<file path="src/rtl/spi_pkg.sv">
// SPI shared definitions: FSM state encoding and SPI mode constants.
// Latency: n/a (types and constants only).
// Backpressure: n/a.
//
// Contents:
//   spi_state_t  frame engine states IDLE/SETUP/SHIFT/HOLD/FINISH
//   SPI_CPOL     sclk idle level (mode 0)
//   SPI_CPHA     sample on leading edge (mode 0)
package spi_pkg;

  typedef enum logic [2:0] {
    ST_IDLE   = 3'd0,
    ST_SETUP  = 3'd1,
    ST_SHIFT  = 3'd2,
    ST_HOLD   = 3'd3,
    ST_FINISH = 3'd4
  } spi_state_t;

  localparam logic SPI_CPOL = 1'b0;
  localparam logic SPI_CPHA = 1'b0;

endpackage

</file>
<file path="src/rtl/spi_clk_div.sv">
// Enable-gated tick generator: one-cycle tick every CLK_DIV enabled cycles.
// Latency: first tick CLK_DIV cycles after en rises; counter clears when en is low.
// Backpressure: none; free-running while enabled.
//
// Ports:
//   clk   in   system clock, rising edge
//   rst   in   asynchronous reset, active-low
//   en    in   count enable; low holds the counter at zero
//   tick  out  high on the last cycle of each CLK_DIV-cycle period
module spi_clk_div #(
  parameter int CLK_DIV = 4
) (
  input  logic clk,
  input  logic rst,
  input  logic en,
  output logic tick
);

  localparam int CW = (CLK_DIV > 1) ? $clog2(CLK_DIV) : 1;
  localparam logic [CW-1:0] LAST = CW'(CLK_DIV - 1);

  logic [CW-1:0] cnt;

  always_ff @(posedge clk or negedge rst) begin
    if (!rst) begin
      cnt <= '0;
    end else if (!en) begin
      cnt <= '0;
    end else if (cnt == LAST) begin
      cnt <= '0;
    end else begin
      cnt <= cnt + CW'(1);
    end
  end

  assign tick = en && (cnt == LAST);

endmodule

</file>
<file path="src/rtl/spi_master_shifter.sv">
// SPI mode-0 master frame engine: parallel word in, serial frame out, received word back.
// Latency: done visible CLK_DIV*(2*DATA_W+2) cycles after the edge that accepts start.
// Backpressure: start is only sampled in IDLE; requests while a frame is active are dropped.
//
// Ports:
//   clk, rst        system clock / async active-low reset
//   start, tx_data  frame request and word to send (latched on acceptance)
//   busy            high from acceptance through the done cycle
//   done, rx_data   one-cycle completion pulse and received word (held until next done)
//   cs_n, sclk      chip select (active-low) and SPI clock (idle low), registered
//   mosi, miso      serial data out (registered) and in
module spi_master_shifter
  import spi_pkg::*;
#(
  parameter int DATA_W  = 8,
  parameter int CLK_DIV = 4
) (
  input  logic              clk,
  input  logic              rst,
  input  logic              start,
  input  logic [DATA_W-1:0] tx_data,
  output logic              busy,
  output logic              done,
  output logic [DATA_W-1:0] rx_data,
  output logic              cs_n,
  output logic              sclk,
  output logic              mosi,
  input  logic              miso
);

  localparam int BW = $clog2(DATA_W + 1);
  localparam logic [BW-1:0] LAST_BIT = BW'(DATA_W);

  spi_state_t state, nxt;

  logic              tick;
  logic              div_en;
  logic              accept;
  logic              rise;
  logic              fall;
  logic              last_bit;
  logic [DATA_W-2:0] tx_rest;   // bits still to be driven after the MSB
  logic [DATA_W-1:0] rx_sh;
  logic [BW-1:0]     bitcnt;

  // The divider runs for the whole timed part of the frame so that setup,
  // every sclk half-period and the cs_n hold all last exactly CLK_DIV cycles.
  assign div_en   = (state == ST_SETUP) || (state == ST_SHIFT) || (state == ST_HOLD);
  assign last_bit = (bitcnt == LAST_BIT);

  spi_clk_div #(
    .CLK_DIV (CLK_DIV)
  ) u_div (
    .clk  (clk),
    .rst  (rst),
    .en   (div_en),
    .tick (tick)
  );

  always_ff @(posedge clk or negedge rst) begin
    if (!rst) begin
      state <= ST_IDLE;
    end else begin
      state <= nxt;
    end
  end

  always_comb begin
    nxt    = state;
    accept = 1'b0;
    rise   = 1'b0;
    fall   = 1'b0;
    case (state)
      ST_IDLE: begin
        if (start) begin
          accept = 1'b1;
          nxt    = ST_SETUP;
        end
      end
      ST_SETUP: begin
        if (tick) begin
          nxt = ST_SHIFT;
        end
      end
      ST_SHIFT: begin
        if (tick) begin
          if (!sclk) begin
            rise = 1'b1;
          end else begin
            fall = 1'b1;
            // bitcnt already counted this bit on its rising edge
            if (last_bit) begin
              nxt = ST_HOLD;
            end
          end
        end
      end
      ST_HOLD: begin
        if (tick) begin
          nxt = ST_FINISH;
        end
      end
      ST_FINISH: begin
        nxt = ST_IDLE;
      end
      default: begin
        nxt = ST_IDLE;
      end
    endcase
  end

  always_ff @(posedge clk or negedge rst) begin
    if (!rst) begin
      tx_rest <= '0;
      rx_sh   <= '0;
      bitcnt  <= '0;
      rx_data <= '0;
      done    <= 1'b0;
      busy    <= 1'b0;
      cs_n    <= 1'b1;
      sclk    <= SPI_CPOL;
      mosi    <= 1'b0;
    end else begin
      done <= 1'b0;

      if (accept) begin
        tx_rest <= tx_data[DATA_W-2:0];
        rx_sh   <= '0;
        bitcnt  <= '0;
        busy    <= 1'b1;
        cs_n    <= 1'b0;
        sclk    <= SPI_CPOL;
        mosi    <= tx_data[DATA_W-1];
      end

      if (rise) begin
        sclk   <= 1'b1;
        rx_sh  <= {rx_sh[DATA_W-2:0], miso};
        bitcnt <= bitcnt + BW'(1);
      end

      if (fall) begin
        sclk <= 1'b0;
        if (!last_bit) begin
          mosi    <= tx_rest[DATA_W-2];
          tx_rest <= tx_rest << 1;
        end
      end

      // Result and done are presented together for the single FINISH cycle.
      if ((state == ST_HOLD) && tick) begin
        done    <= 1'b1;
        rx_data <= rx_sh;
      end

      // Leaving FINISH releases the bus; a start held high is accepted on the
      // following IDLE cycle, so cs_n is high for exactly one cycle between frames.
      if (state == ST_FINISH) begin
        busy <= 1'b0;
        cs_n <= 1'b1;
        mosi <= 1'b0;
      end
    end
  end

endmodule

</file>
<file path="config.mk">
export PLATFORM = asap7
export DESIGN_NAME = spi_master_shifter
export DESIGN_NICKNAME = d
export VERILOG_FILES = /design/src/rtl/spi_pkg.sv /design/src/rtl/spi_clk_div.sv /design/src/rtl/spi_master_shifter.sv
export SDC_FILE = /design/constraint.sdc
export NUM_CORES = 1
export LEC_CHECK = 0
export BUFFER_PORTS_ARGS = -buffer_cell BUFx2_ASAP7_75t_R
export CAP_MARGIN = 30
export CORE_AREA = 1.5 1.5 15 9.9
export CORNER = WC
export CTS_CLUSTER_DIAMETER = 40
export DETAILED_ROUTE_END_ITERATION = 8
export DIE_AREA = 0 0 16.5 11.4
export PLACE_DENSITY_LB_ADDON = 0.05
export SLEW_MARGIN = 10
export SYNTH_ARGS = -nofsm -noshare
export SYNTH_HDL_FRONTEND = slang
export SYNTH_HIERARCHICAL = 1
export SYNTH_MINIMUM_KEEP_SIZE = 0
export SYNTH_SLANG_ARGS = --single-unit
</file>
<file path="constraint.sdc">
# times in ps, capacitances in fF
create_clock -name clk -period 540 [get_ports clk]
set_input_delay 54 -clock clk [delete_from_list [all_inputs] [get_ports clk]]
set_output_delay 54 -clock clk [all_outputs]
set_load 2 [all_outputs]
</file>
# ---- After elaboration in Yosys (flattened, before gate mapping)
# Cells that the tools add are included.
dict set report word_totals {
  register_bits 37
  input_bits 12
  out_inout_bits 13
  wordCells 69
}
dict set report classes {
  add_sub_neg 2
  n_eq_ne 12
  n_mux 35
  reduce_logical 9
}
# op count
set op_table {}
lappend op_table {{$mux 7} 3}
lappend op_table {{$mux 1} 19}
lappend op_table {{$mux 3} 6}
lappend op_table {{$mux 8} 2}
lappend op_table {{$ne 2x2->1 const B} 6}
lappend op_table {{$pmux 3 s4} 1}
lappend op_table {{$mux 4} 2}
lappend op_table {{$eq 3x2->1 const B} 2}
lappend op_table {{$reduce_and 6->1} 1}
lappend op_table {{$add 4x1->4 const B} 1}
lappend op_table {{$eq 4x4->1 const B} 1}
lappend op_table {{$mux 2} 2}
lappend op_table {{$reduce_bool 2->1} 2}
lappend op_table {{$eq 3x1->1 const B} 1}
lappend op_table {{$eq 3x3->1 const B} 1}
lappend op_table {{$logic_not 3->1} 1}
lappend op_table {{$reduce_bool 3->1} 1}
lappend op_table {{$add 2x1->2 const B} 1}
lappend op_table {{$eq 2x2->1 const B} 1}
lappend op_table {{$logic_and 1x1->1} 2}
lappend op_table {{$logic_or 1x1->1} 2}

# ---- Depth between registers and ports, before layout
# Gate-level depths: netlist (run 1).
dict set report logic_depth {
  word_depth 8
  ltp_mapped 9
  mapped_depth_nobuf 7
}

# ---- Hierarchy
# The synthesis (run 1) kept the hierarchy.
# module instances cells_per_inst area_each_um2 seq_area_each_um2
set by_module_without_submodules {}
lappend by_module_without_submodules {spi_master_shifter 1 171 25.296 13.268}
lappend by_module_without_submodules {spi_clk_div 1 9 1.385 0.758}

# ---- Least setup slack after synthesis (run 1)
# No wires, ideal clock.
dict set report synth_timing {
  kind {register -> register}
  start {reg state[0]}
  end {reg state[0]}
  setup_ps 33.3
  arrival_time_ps 452.1
  required_time_ps 506.7
  path_slack_ps 54.6
  stages_incl_launch_ff 10
  n_path_buf 2
  period_less_slack_ps 485.4
  cell_sequence {DFFASRHQNx1 -> NAND2x1 -> AND2x2 -> AND3x1 -> INVx1 -> OR3x1 -> BUFx3 -> NAND2x1 -> AO32x1 -> BUFx2}
}
dict set report synth_via {
  elab_chain_cells 6
  elab_cells_between_ends 15
  classes_between {eq/ne (9); mux (1); reduce/logical (5)}
}
# element line_no
set synth_rtl {}
lappend synth_rtl {{start: declaration} spi_master_shifter.sv:34} ;# spi_state_t state, nxt;
lappend synth_rtl {{start signal: assignment} spi_master_shifter.sv:64} ;# state <= nxt;
lappend synth_rtl {{$eq 3x1->1 / $eq 3x2->1 (equally long branches)} spi_master_shifter.sv:48} ;# assign div_en = (state == ST_SETUP) || (state == ST_SHIFT) || (state == ST_HOLD);
lappend synth_rtl {{$logic_or 1x1->1} spi_master_shifter.sv:48}
lappend synth_rtl {{$logic_or 1x1->1 *} spi_master_shifter.sv:48}
lappend synth_rtl {{via div_en} spi_master_shifter.sv:37} ;# logic div_en;
lappend synth_rtl {{$logic_and 1x1->1 *} spi_clk_div.sv:36} ;# assign tick = en && (cnt == LAST);
lappend synth_rtl {{via tick} spi_master_shifter.sv:36} ;# logic tick;
lappend synth_rtl {{$ne 2x2->1 (no line)} -}
lappend synth_rtl {{$reduce_and 6->1 (no line) *} -}
# Mark *: on every way through the listed nets, which the timed path passes. The rest lies on a longest branch.
# A chain may end at the register's enable or synchronous reset.

# ---- Worst setup path after layout (run 1)
dict set report layout_timing {
  start {reg state[0]}
  end {reg bitcnt[3]}
}
dict set report layout_via {
  elab_chain_cells 7
  elab_cells_between_ends 12
  classes_between {eq/ne (3); mux (4); reduce/logical (5)}
}
# element line_no
set layout_rtl {}
lappend layout_rtl {{$eq 3x1->1 / $eq 3x2->1 (equally long branches)} spi_master_shifter.sv:48}
lappend layout_rtl {{$logic_or 1x1->1} spi_master_shifter.sv:48}
lappend layout_rtl {{$logic_or 1x1->1 *} spi_master_shifter.sv:48}
lappend layout_rtl {{via div_en} spi_master_shifter.sv:37}
lappend layout_rtl {{$logic_and 1x1->1 *} spi_clk_div.sv:36}
lappend layout_rtl {{via tick} spi_master_shifter.sv:36}
lappend layout_rtl {{$mux 1 *} spi_master_shifter.sv:86} ;# if (tick) begin
lappend layout_rtl {{$mux 1 *} spi_master_shifter.sv:73} ;# case (state)
lappend layout_rtl {{$mux 4 / $reduce_bool 2->1 (equally long branches)} -}
lappend layout_rtl {{end signal: assignment} spi_master_shifter.sv:139} ;# bitcnt <= bitcnt + BW'(1);
lappend layout_rtl {{end: declaration} spi_master_shifter.sv:44} ;# logic [BW-1:0] bitcnt;
# Marks and branches as above.

==> flow_summary.toml, run 1 <==
[route]
wl_um = 531
post_drt_via_cell_ratio = 5.935
wl_m4_um = 26
wl_per_cell_um = 1.735
ant_nets = 0
first_pass_iters = 2
wl_m2_um = 257
m3_length_um = 223
drtIter0Drc = 58
vias = 1816
drc = 0

[min_path]
hp-class = "input pin to flop"

[worst_setup_path]
worst-path-stages = 8
reg2reg_to = "bitcnt[3]"
path_buf_inv = 2
arrival_ps = 539
worstSetupPathType = "flop to flop"
crit_end = "bitcnt[3]"
crit_path_top_delay_cell = "DFFASRHQNx1"
crit_family = "simple AND/OR/NAND/NOR gates"
crit_path_max_incr_delay_ps = 100
r2r_cells = 8
crit_required_ps = 594
worst_setup_path_end_kind = "flop"
crit_chain = "NAND2x1, AND2x2, AND3x1, INVx1, OR4x1, BUFx2, AOI21x1, AO21x1"
crit_start = "state[0]"
regToRegSetupSlack_ps = 55
start_kind = "flop"
r2r-start = "state[0]"
crit_fanout = 10

[global_route]
grt_overflow = 0
grt_usage = 0.03681
grt_max_degree = 23
grt_pass1_wl_um = 876
grt_pass1_vias = 1700

[die]
die-area_um2 = 188.1
pin_count = 25
initial_utilization = 0.2450
die_width_um = 16.50
core_area_um2 = 108.9
die_h_um = 11.40
rows = 30

[cts]
ctsHtreeMaxLevel = 2
path_clk_slew_ps = 34
cts_setup_buffers = 0
clock_sinks = 37
numCtsBuffers = 5
clockRootBuffer = "BUFx4"
clkLatencyLatePin_ps = 80
cts.path.max_buffers = 2
tritoncts = "built"

[placed_design]
placedCellCount = 297
dp_hpwl_um = 373.7
place.gp.congestion = 0.5192
port_buffers = 24
preCtsSetupSlack_ps = 57.42

[timing]
slew_violations = 0
rsz0062_at_grt = "false"
tightestPinTransition_ps = 191.0
max_freq_mhz = 2061
setup_ws_ps = 54.83
min_period_ps = 485.2
fin_skew_ps = 4.380
hold_slack_ps = 2.338
hold_violations = 0
tns_ps = 0
setup_viol = 0
fin_crit_sh = 0.8985
max_slew_margin = 0.4030

[final_layout]
diodes = 0
area_growth_pct = 20.88
layout-drive-gt1-share = 0.2927
fin_cells = 306
nets = 258
fillCellCount = 552

[pwr]
pwr-share-clk = 0.155
p_seq_frac = 0.406
p_leak_nw = 290.3
max-vdd-ir-drop_uv = 1373
p_int_w = 0.0001665
switching_share = 0.3606
p_total_w = 0.0002609
powerDensity_nw_per_um2 = 8091
p_comb_frac = 0.439
p_sw_w = 0.00009411

[yosys]
syn-cell-area_um2 = 26.68
synth_top_flop_cell = "DFFASRHQNx1"
synth_cells = 180
async_flop_share = 1.000
synth_cell_types = 28
ys_seq_area_frac = 0.5257
ys_seq_elements = 37
synth_warnings = 33
avgSynthCellArea_um2 = 0.1482

[status]
status = "finished, final reports clean"

[flow_run]
cap_violations = 0
worst min-delay path: cells and delay by family:
family                 cells  cell delay (ps)
AO/OA/AOI/OAI              2               30
buffers and inverters      1               25
cell usage after synthesis, types with 2 or more instances:
library cell / number / area share
DFFASRHQNx1: 37 / 0.53
INVx1: 27 / 0.044
OA21x2: 15 / 0.057
OR3x1: 15 / 0.049
NAND2x1: 13 / 0.043
OAI21x1: 12 / 0.052
AO21x1: 11 / 0.036
AND2x2: 10 / 0.033
AND3x1: 5 / 0.016
BUFx3: 5 / 0.016
NOR2x1: 5 / 0.016
AND4x1: 3 / 0.011
AO221x1: 2 / 0.011
BUFx2: 2 / 0.0055
BUFx6f: 2 / 0.011
OR2x2: 2 / 0.0066
OR4x1: 2 / 0.0077
TIEHIx1: 2 / 0.0033
final cells by class:
class	instances	area [um2]	share of cell area
clock buffers	7	0.7582	0.02351
multi-input cells	104	10.41	0.3228
tie cells	37	1.618	0.05018
flip-flops and latches	37	14.03	0.4349
inverters	28	1.283	0.03978
repair buffers	33	2.406	0.07459
well taps	60	1.750	0.05425
worst min path at each step:
| stage | startpoint | endpoint | slack, ps | depth (start not counted) |
|---|---|---|---|---|
| finish | tx_data[1] | tx_rest[1] | 2 | 3 |
| floorplan | rst | cs_n | 11 | 0 |
| detailed placement | busy | busy | 85 | 1 |
| global placement | busy | busy | 83 | 1 |
| CTS | tx_data[1] | tx_rest[1] | 0.3 | 3 |
| global route | tx_data[1] | tx_rest[1] | 0.8 | 3 |
cell usage in the layout (no fill, tap or decap), drive strengths merged:
cell type  Yosys  layout
AO21          11      11
OR3           15      15
AOI211         1       1
AOI21          1       1
AND4           3       3
TIEHI          2      37
XOR2           1       1
AND2          11      11
INV           28      28
AO32           1       1
DFFASRHQN     37      37
OAI21         12      12
NAND2         13      13
AND3           5       5
OR2            2       2
NOR2           6       6
OA211          1       1
AO31           1       1
AND5           1       1
OR4            2       2
OA21          15      15
AO221          2       2
BUF            9      40
flip-flops by register name, summed over array words and instances (netlist names):
register	flops
rx_data	8
state	3
cs_n	1
tx_rest	7
done	1
u_div/cnt	2
bitcnt	4
rx_sh	8
sclk	1
mosi	1
busy	1
power by group through the flow:
stage | clock [W] | sequential [W] | combinational, W
after global routing | 0.0000435 | 0.000108 | 0.000122
after global placement | 0 | 0.000108 | 0.000117
after detailed placement | 0 | 0.000108 | 0.000115
after floorplan | 0 | 0.000108 | 0.0000928
final | 0.0000405 | 0.000106 | 0.000114
after CTS | 0.0000418 | 0.000106 | 0.000116
stage by stage:
step	utilization	area [um2]
after global routing	0.2961	32.25
after floorplan	-	28.21
after global placement	0.2878	31.35
after CTS	0.2954	32.18
final	0.2961	32.25
after detailed placement	0.2878	31.35
kinds of logic (layout without fill, tap and decap cells):
kind of cell,Yosys count,in the layout,share of synthesized area
compound gates,45,45,0.1852
xor+xnor,1,1,0.006557
buf+inv,37,68,0.08087
flops,37,37,0.5257
other cells,2,37,0.003279
simple gates,58,58,0.1984
timing repair:
item / in CTS / in global routing
hold endpoints to repair: 20 / 1
hold buffers: 1 / 1
resized for setup: 0 / 0
per-layer routing:
layer | GRT usage | part of all wire | vias to the layer above
M7 | 0 | 0 | -
M4 | 0.01431 | 0.049 | 27
M3 | 0.05905 | 0.42 | 65
M1 | - | - | 680
M5 | 0.01537 | 0.043 | 0
M2 | 0.09407 | 0.48 | 1044
M6 | 0 | 0 | 0
No activity file was read; power rests on OpenSTA's default activity.
==> run 2, diff against run 1 <==
Settings changed: BUFFER_PORTS_ARGS -buffer_cell BUFx2_ASAP7_75t_R to -buffer_cell BUFx3_ASAP7_75t_R.
==> run 2 against run 1 <==
  * Non-clock buffer count grew 1
  * Setup slack got worse by 15 ps
  * First-iteration DRC count is 29% higher
  * Sequential power barely moved
  * Sequential cell count is the same
  * Register-to-register slack worse by 15 ps
  * Utilization is 0.36 points higher
  * Clock-buffer cell count is 1 higher
  * Hold slack better by 18 ps
  * Final cell count is 0.65% higher
  * Critical path type unchanged
  * Critical endpoint is now rx_sh[0]
  * Largest cell class unchanged
  * Highest routed layer unchanged
==> flow_summary.toml, run 2 (synthesized netlist as in run 1, its figures left out) <==
[status]
status = "finished, final reports clean"

[pwr]
pwr-share-clk = 0.144
p_leak_nw = 305.0
p_seq_frac = 0.404
p_comb_frac = 0.452
max-vdd-ir-drop_uv = 1213
p_int_w = 0.0001686
switching_share = 0.3579
p_sw_w = 0.00009410
powerDensity_nw_per_um2 = 8055

[timing]
fin_crit_sh = 0.9261
max_freq_mhz = 2000
setup_viol = 0
fin_skew_ps = 4.247
tns_ps = 0
slew_violations = 0
hold_slack_ps = 19.98
max_slew_margin = 0.3777
tightestPinTransition_ps = 199.1
rsz0062_at_grt = "false"
min_period_ps = 500.1
hold_violations = 0

[route]
ant_nets = 0
drc = 0
post_drt_via_cell_ratio = 5.831
wl_um = 523
vias = 1796
first_pass_iters = 4
drtIter0Drc = 75
wl_per_cell_um = 1.698

[die]
core_area_um2 = 108.9
die_width_um = 16.50
rows = 30
die_h_um = 11.40
initial_utilization = 0.2450
pin_count = 25
die-area_um2 = 188.1

[cts]
tritoncts = "built"
ctsHtreeMaxLevel = 2
cts.path.max_buffers = 2
clock_sinks = 37
numCtsBuffers = 5
clkLatencyLatePin_ps = 80
clockRootBuffer = "BUFx4"
path_clk_slew_ps = 33

[worst_setup_path]
crit_path_max_incr_delay_ps = 101
crit_fanout = 9
r2r-start = "state[0]"
crit_required_ps = 592
worst_setup_path_end_kind = "flop"
r2r_cells = 8
arrival_ps = 552
crit_path_top_delay_cell = "DFFASRHQNx1"
worstSetupPathType = "flop to flop"
path_buf_inv = 2
regToRegSetupSlack_ps = 40
crit_chain = "NAND2x1, AND2x2, AND3x1, INVx1, OR4x1, BUFx2, OAI21x1, OA21x2"
crit_family = "simple AND/OR/NAND/NOR gates"
reg2reg_to = "rx_sh[0]"
start_kind = "flop"

[global_route]
grt_max_degree = 38
grt_usage = 0.03570
grt_pass1_wl_um = 849
grt_overflow = 0
grt_pass1_vias = 1676

[final_layout]
largestRegisters = "rx_data: 8 flops, rx_sh: 8 flops, tx_rest: 7 flops"
regArea_um2 = 14.03
fillCellCount = 546
multi_input_area_um2 = 10.41
fin_cells = 308
layout-drive-gt1-share = 0.2984
final_cell_mix = "37 x DFFASRHQNx1, 37 x TIEHIx1, 27 x INVx1"
fin_area_um2 = 32.64
nets = 259
area_growth_pct = 22.35
diodes = 0

[placed_design]
port_buffers = 24
placedCellCount = 297
place.gp.congestion = 0.5158
post_dp_cell_area_um2 = 31.70
dp_hpwl_um = 369.3

[min_path]
hp-class = "input pin to asynchronous set/reset pin"

[flow_run]
cap_violations = 0
## run 2: cell count changes in the layout (fill, tap and decap cells not counted), sizes merged
cell  before  now
BUF       40   42
## run 2: layout make-up
cell class | instances | area share
tap | 60 | 0.05360
clock buffer | 8 | 0.02233
timing repair buffer | 34 | 0.08665
tie | 37 | 0.04958
inverter | 28 | 0.03930
sequential | 37 | 0.4297
multi-input combinational | 104 | 0.3189
## run 2: power by group through the flow
stage / clock network [W] / logic, W / registers [W]
final: 0.0000378 / 0.000119 / 0.000106
after floorplan: 0 / 0.0000928 / 0.000108
after CTS: 0.0000392 / 0.000120 / 0.000106
after global placement: 0 / 0.000121 / 0.000108
after detailed placement: 0 / 0.000120 / 0.000108
after global routing: 0.0000413 / 0.000127 / 0.000108
## run 2: what timing repair did
item                      4_1_cts  5_1_grt
hold buffers                    2        1
gates resized for setup         0        0
setup buffers                   0        0
hold endpoints to repair        2        1
## run 2: worst max path at each step
| stage | to | startpoint | cells past startpoint |
|---|---|---|---|
| after floorplan | state[0] | state[0] | 9 |
| after global placement | rx_sh[0] | state[0] | 8 |
| after detailed placement | rx_sh[0] | state[0] | 8 |
| after CTS | rx_sh[0] | state[0] | 8 |
| after global routing | rx_sh[0] | state[0] | 8 |
| final | rx_sh[0] | state[0] | 8 |
## run 2: worst register-to-register path, delay by kind of cell, from the launching register on
family	cells	stage delay, ps
flops	1	101
buf+inv	2	98
compound gates	2	56
simple gates	4	218
## run 2: stage by stage
| stage | power, W | setup WS [ps] | util |
|---|---|---|---|
| finish | 0.0002630 | 39.93 | 0.2997 |
| global route | 0.0002763 | 20.17 | 0.2997 |
| CTS | 0.0002660 | 39.30 | 0.2991 |
| detailed placement | 0.0002277 | 44.26 | 0.2910 |
| global placement | 0.0002292 | 51.05 | 0.2910 |
| floorplan | 0.0002006 | 54.64 | - |
## run 2: routing by layer
| layer | GRT usage | vias to the layer above | wire length [um] |
|---|---|---|---|
| M6 | 0 | 0 | 0 |
| M7 | 0 | - | 0 |
| M3 | 0.05571 | 61 | 221 |
| M4 | 0.01557 | 26 | 35 |
| M5 | 0.01537 | 0 | 25 |
| M2 | 0.09105 | 1026 | 241 |
| M1 | - | 683 | - |
==> run 3, diff against run 2 <==
Settings changed: MAX_ROUTING_LAYER from default to M5.
==> run 3 against run 2 <==
  * Non-clock buffer count down 1
  * Sequential share of layout area is 0.058 points higher
  * Combinational power hardly changed
  * Setup slack better by 2.1 ps
  * Final cell count shrank 0.65%
  * Fmax grew 0.42%
  * Largest cell class unchanged
==> flow_summary.toml, run 3 (synthesized netlist as in run 1, its figures left out) <==
[route]
post_drt_via_cell_ratio = 5.840
drc = 0
drtIter0Drc = 54
ant_nets = 0
wl_um = 521
wl_per_cell_um = 1.703
vias = 1787
first_pass_iters = 2

[worst_setup_path]
crit_required_ps = 592
crit_chain = "NAND2x1, AND2x2, AND3x1, INVx1, OR4x1, BUFx2, OAI21x1, OA21x2"
crit_path_top_delay_cell = "DFFASRHQNx1"
worstSetupPathType = "flop to flop"
worst_setup_path_end_kind = "flop"
crit_path_max_incr_delay_ps = 100
arrival_ps = 549
start_kind = "flop"
crit_fanout = 9

[timing]
max_slew_margin = 0.3856
rsz0062_at_grt = "false"
tightestPinTransition_ps = 196.6
slew_violations = 0
tns_ps = 0
hold_violations = 0
setup_viol = 0
max_freq_mhz = 2008
fin_crit_sh = 0.9222
fin_skew_ps = 4.155
min_period_ps = 498.0

[placed_design]
place.gp.congestion = 0.5338
dp_hpwl_um = 371.5
port_buffers = 24

[cts]
clockRootBuffer = "BUFx4"
ctsHtreeMaxLevel = 2
tritoncts = "built"
clock_sinks = 37
cts.path.max_buffers = 2
path_clk_slew_ps = 31
clkLatencyLatePin_ps = 79
numCtsBuffers = 5

[global_route]
grt_pass1_vias = 1663
grt_max_degree = 38
grt_usage = 0.04604
grt_pass1_wl_um = 840
grt_overflow = 0

[flow_run]
cap_violations = 0

[final_layout]
largestRegisters = "rx_data: 8 flops, rx_sh: 8 flops, tx_rest: 7 flops"
nets = 258
layout-drive-gt1-share = 0.2927
diodes = 0
final_cell_mix = "37 x DFFASRHQNx1, 37 x TIEHIx1, 27 x INVx1"
area_growth_pct = 22.19

[pwr]
max-vdd-ir-drop_uv = 1127
p_leak_nw = 305.5
powerDensity_nw_per_um2 = 8096
p_total_w = 0.0002640

[min_path]
hp-class = "input pin to asynchronous set/reset pin"

[die]
die-area_um2 = 188.1
initial_utilization = 0.2450
rows = 30
core_area_um2 = 108.9
pin_count = 25
die_h_um = 11.40
die_width_um = 16.50

[status]
status = "finished, final reports clean"
==> run 3: final cells by class <==
type / count / area (um2)
tie cells: 37 / 1.618
multi-input cells: 104 / 10.41
inverters: 28 / 1.283
clock buffers: 7 / 0.7582
well taps: 60 / 1.750
repair buffers: 33 / 2.756
flip-flops and latches: 37 / 14.03
fillers: 525 / 76.31
==> run 3: path summary, 6_finish.rpt <==
check | startpoint | cells after the start | to | slack, ps
min in group clk | tx_data[0] | 4 | tx_rest[0] | 24
max in group asynchronous | rst | 1 | cs_n | 459
max | state[0] | 8 | rx_sh[0] | 42
max reg2reg | state[0] | 8 | rx_sh[0] | 42
min | rst | 1 | u_div/cnt[0] | 0.2
min reg2reg | busy | 1 | busy | 83
==> run 3: metal layers <==
metal	up-vias	wire [um]	track usage
M7	-	0	-
M2	1014	255	0.09285
M1	679	-	-
M5	0	23	0.01537
M3	68	219	0.05429
M6	0	0	-
M4	26	23	0.01410
==> run 3: worst max-delay path: cells and delay by family (launching register included) <==
family | cells | cell delay [ps]
AND/OR/NAND/NOR | 4 | 216
AO/OA/AOI/OAI | 2 | 54
buffers and inverters | 2 | 97
flip-flops | 1 | 100
==> run 3: repair_timing <==
item / 4_1_cts / 5_1_grt
hold buffers: 1 / 1
setup buffers: 0 / 0
endpoints found under the hold margin: 1 / 1
resized for setup: 0 / 0
==> run 3: report_power, final <==
group          switching, W  internal [W]
registers         0.0000156     0.0000906
logic             0.0000577     0.0000606
clock network     0.0000198     0.0000193
total             0.0000931      0.000171
==> run 3: stage by stage <==
stage	cell area [um2]	hold slack (ps)	cells	setup slack [ps]	utilization
floorplan	28.21	11.16	215	54.64	-
global placement	31.70	84.96	297	50.99	0.2910
detailed placement	31.70	84.43	297	46.00	0.2910
CTS	32.53	0.4941	305	42.24	0.2987
global route	32.60	2.566	306	28.58	0.2993
finish	32.60	0.1604	306	42.02	0.2993
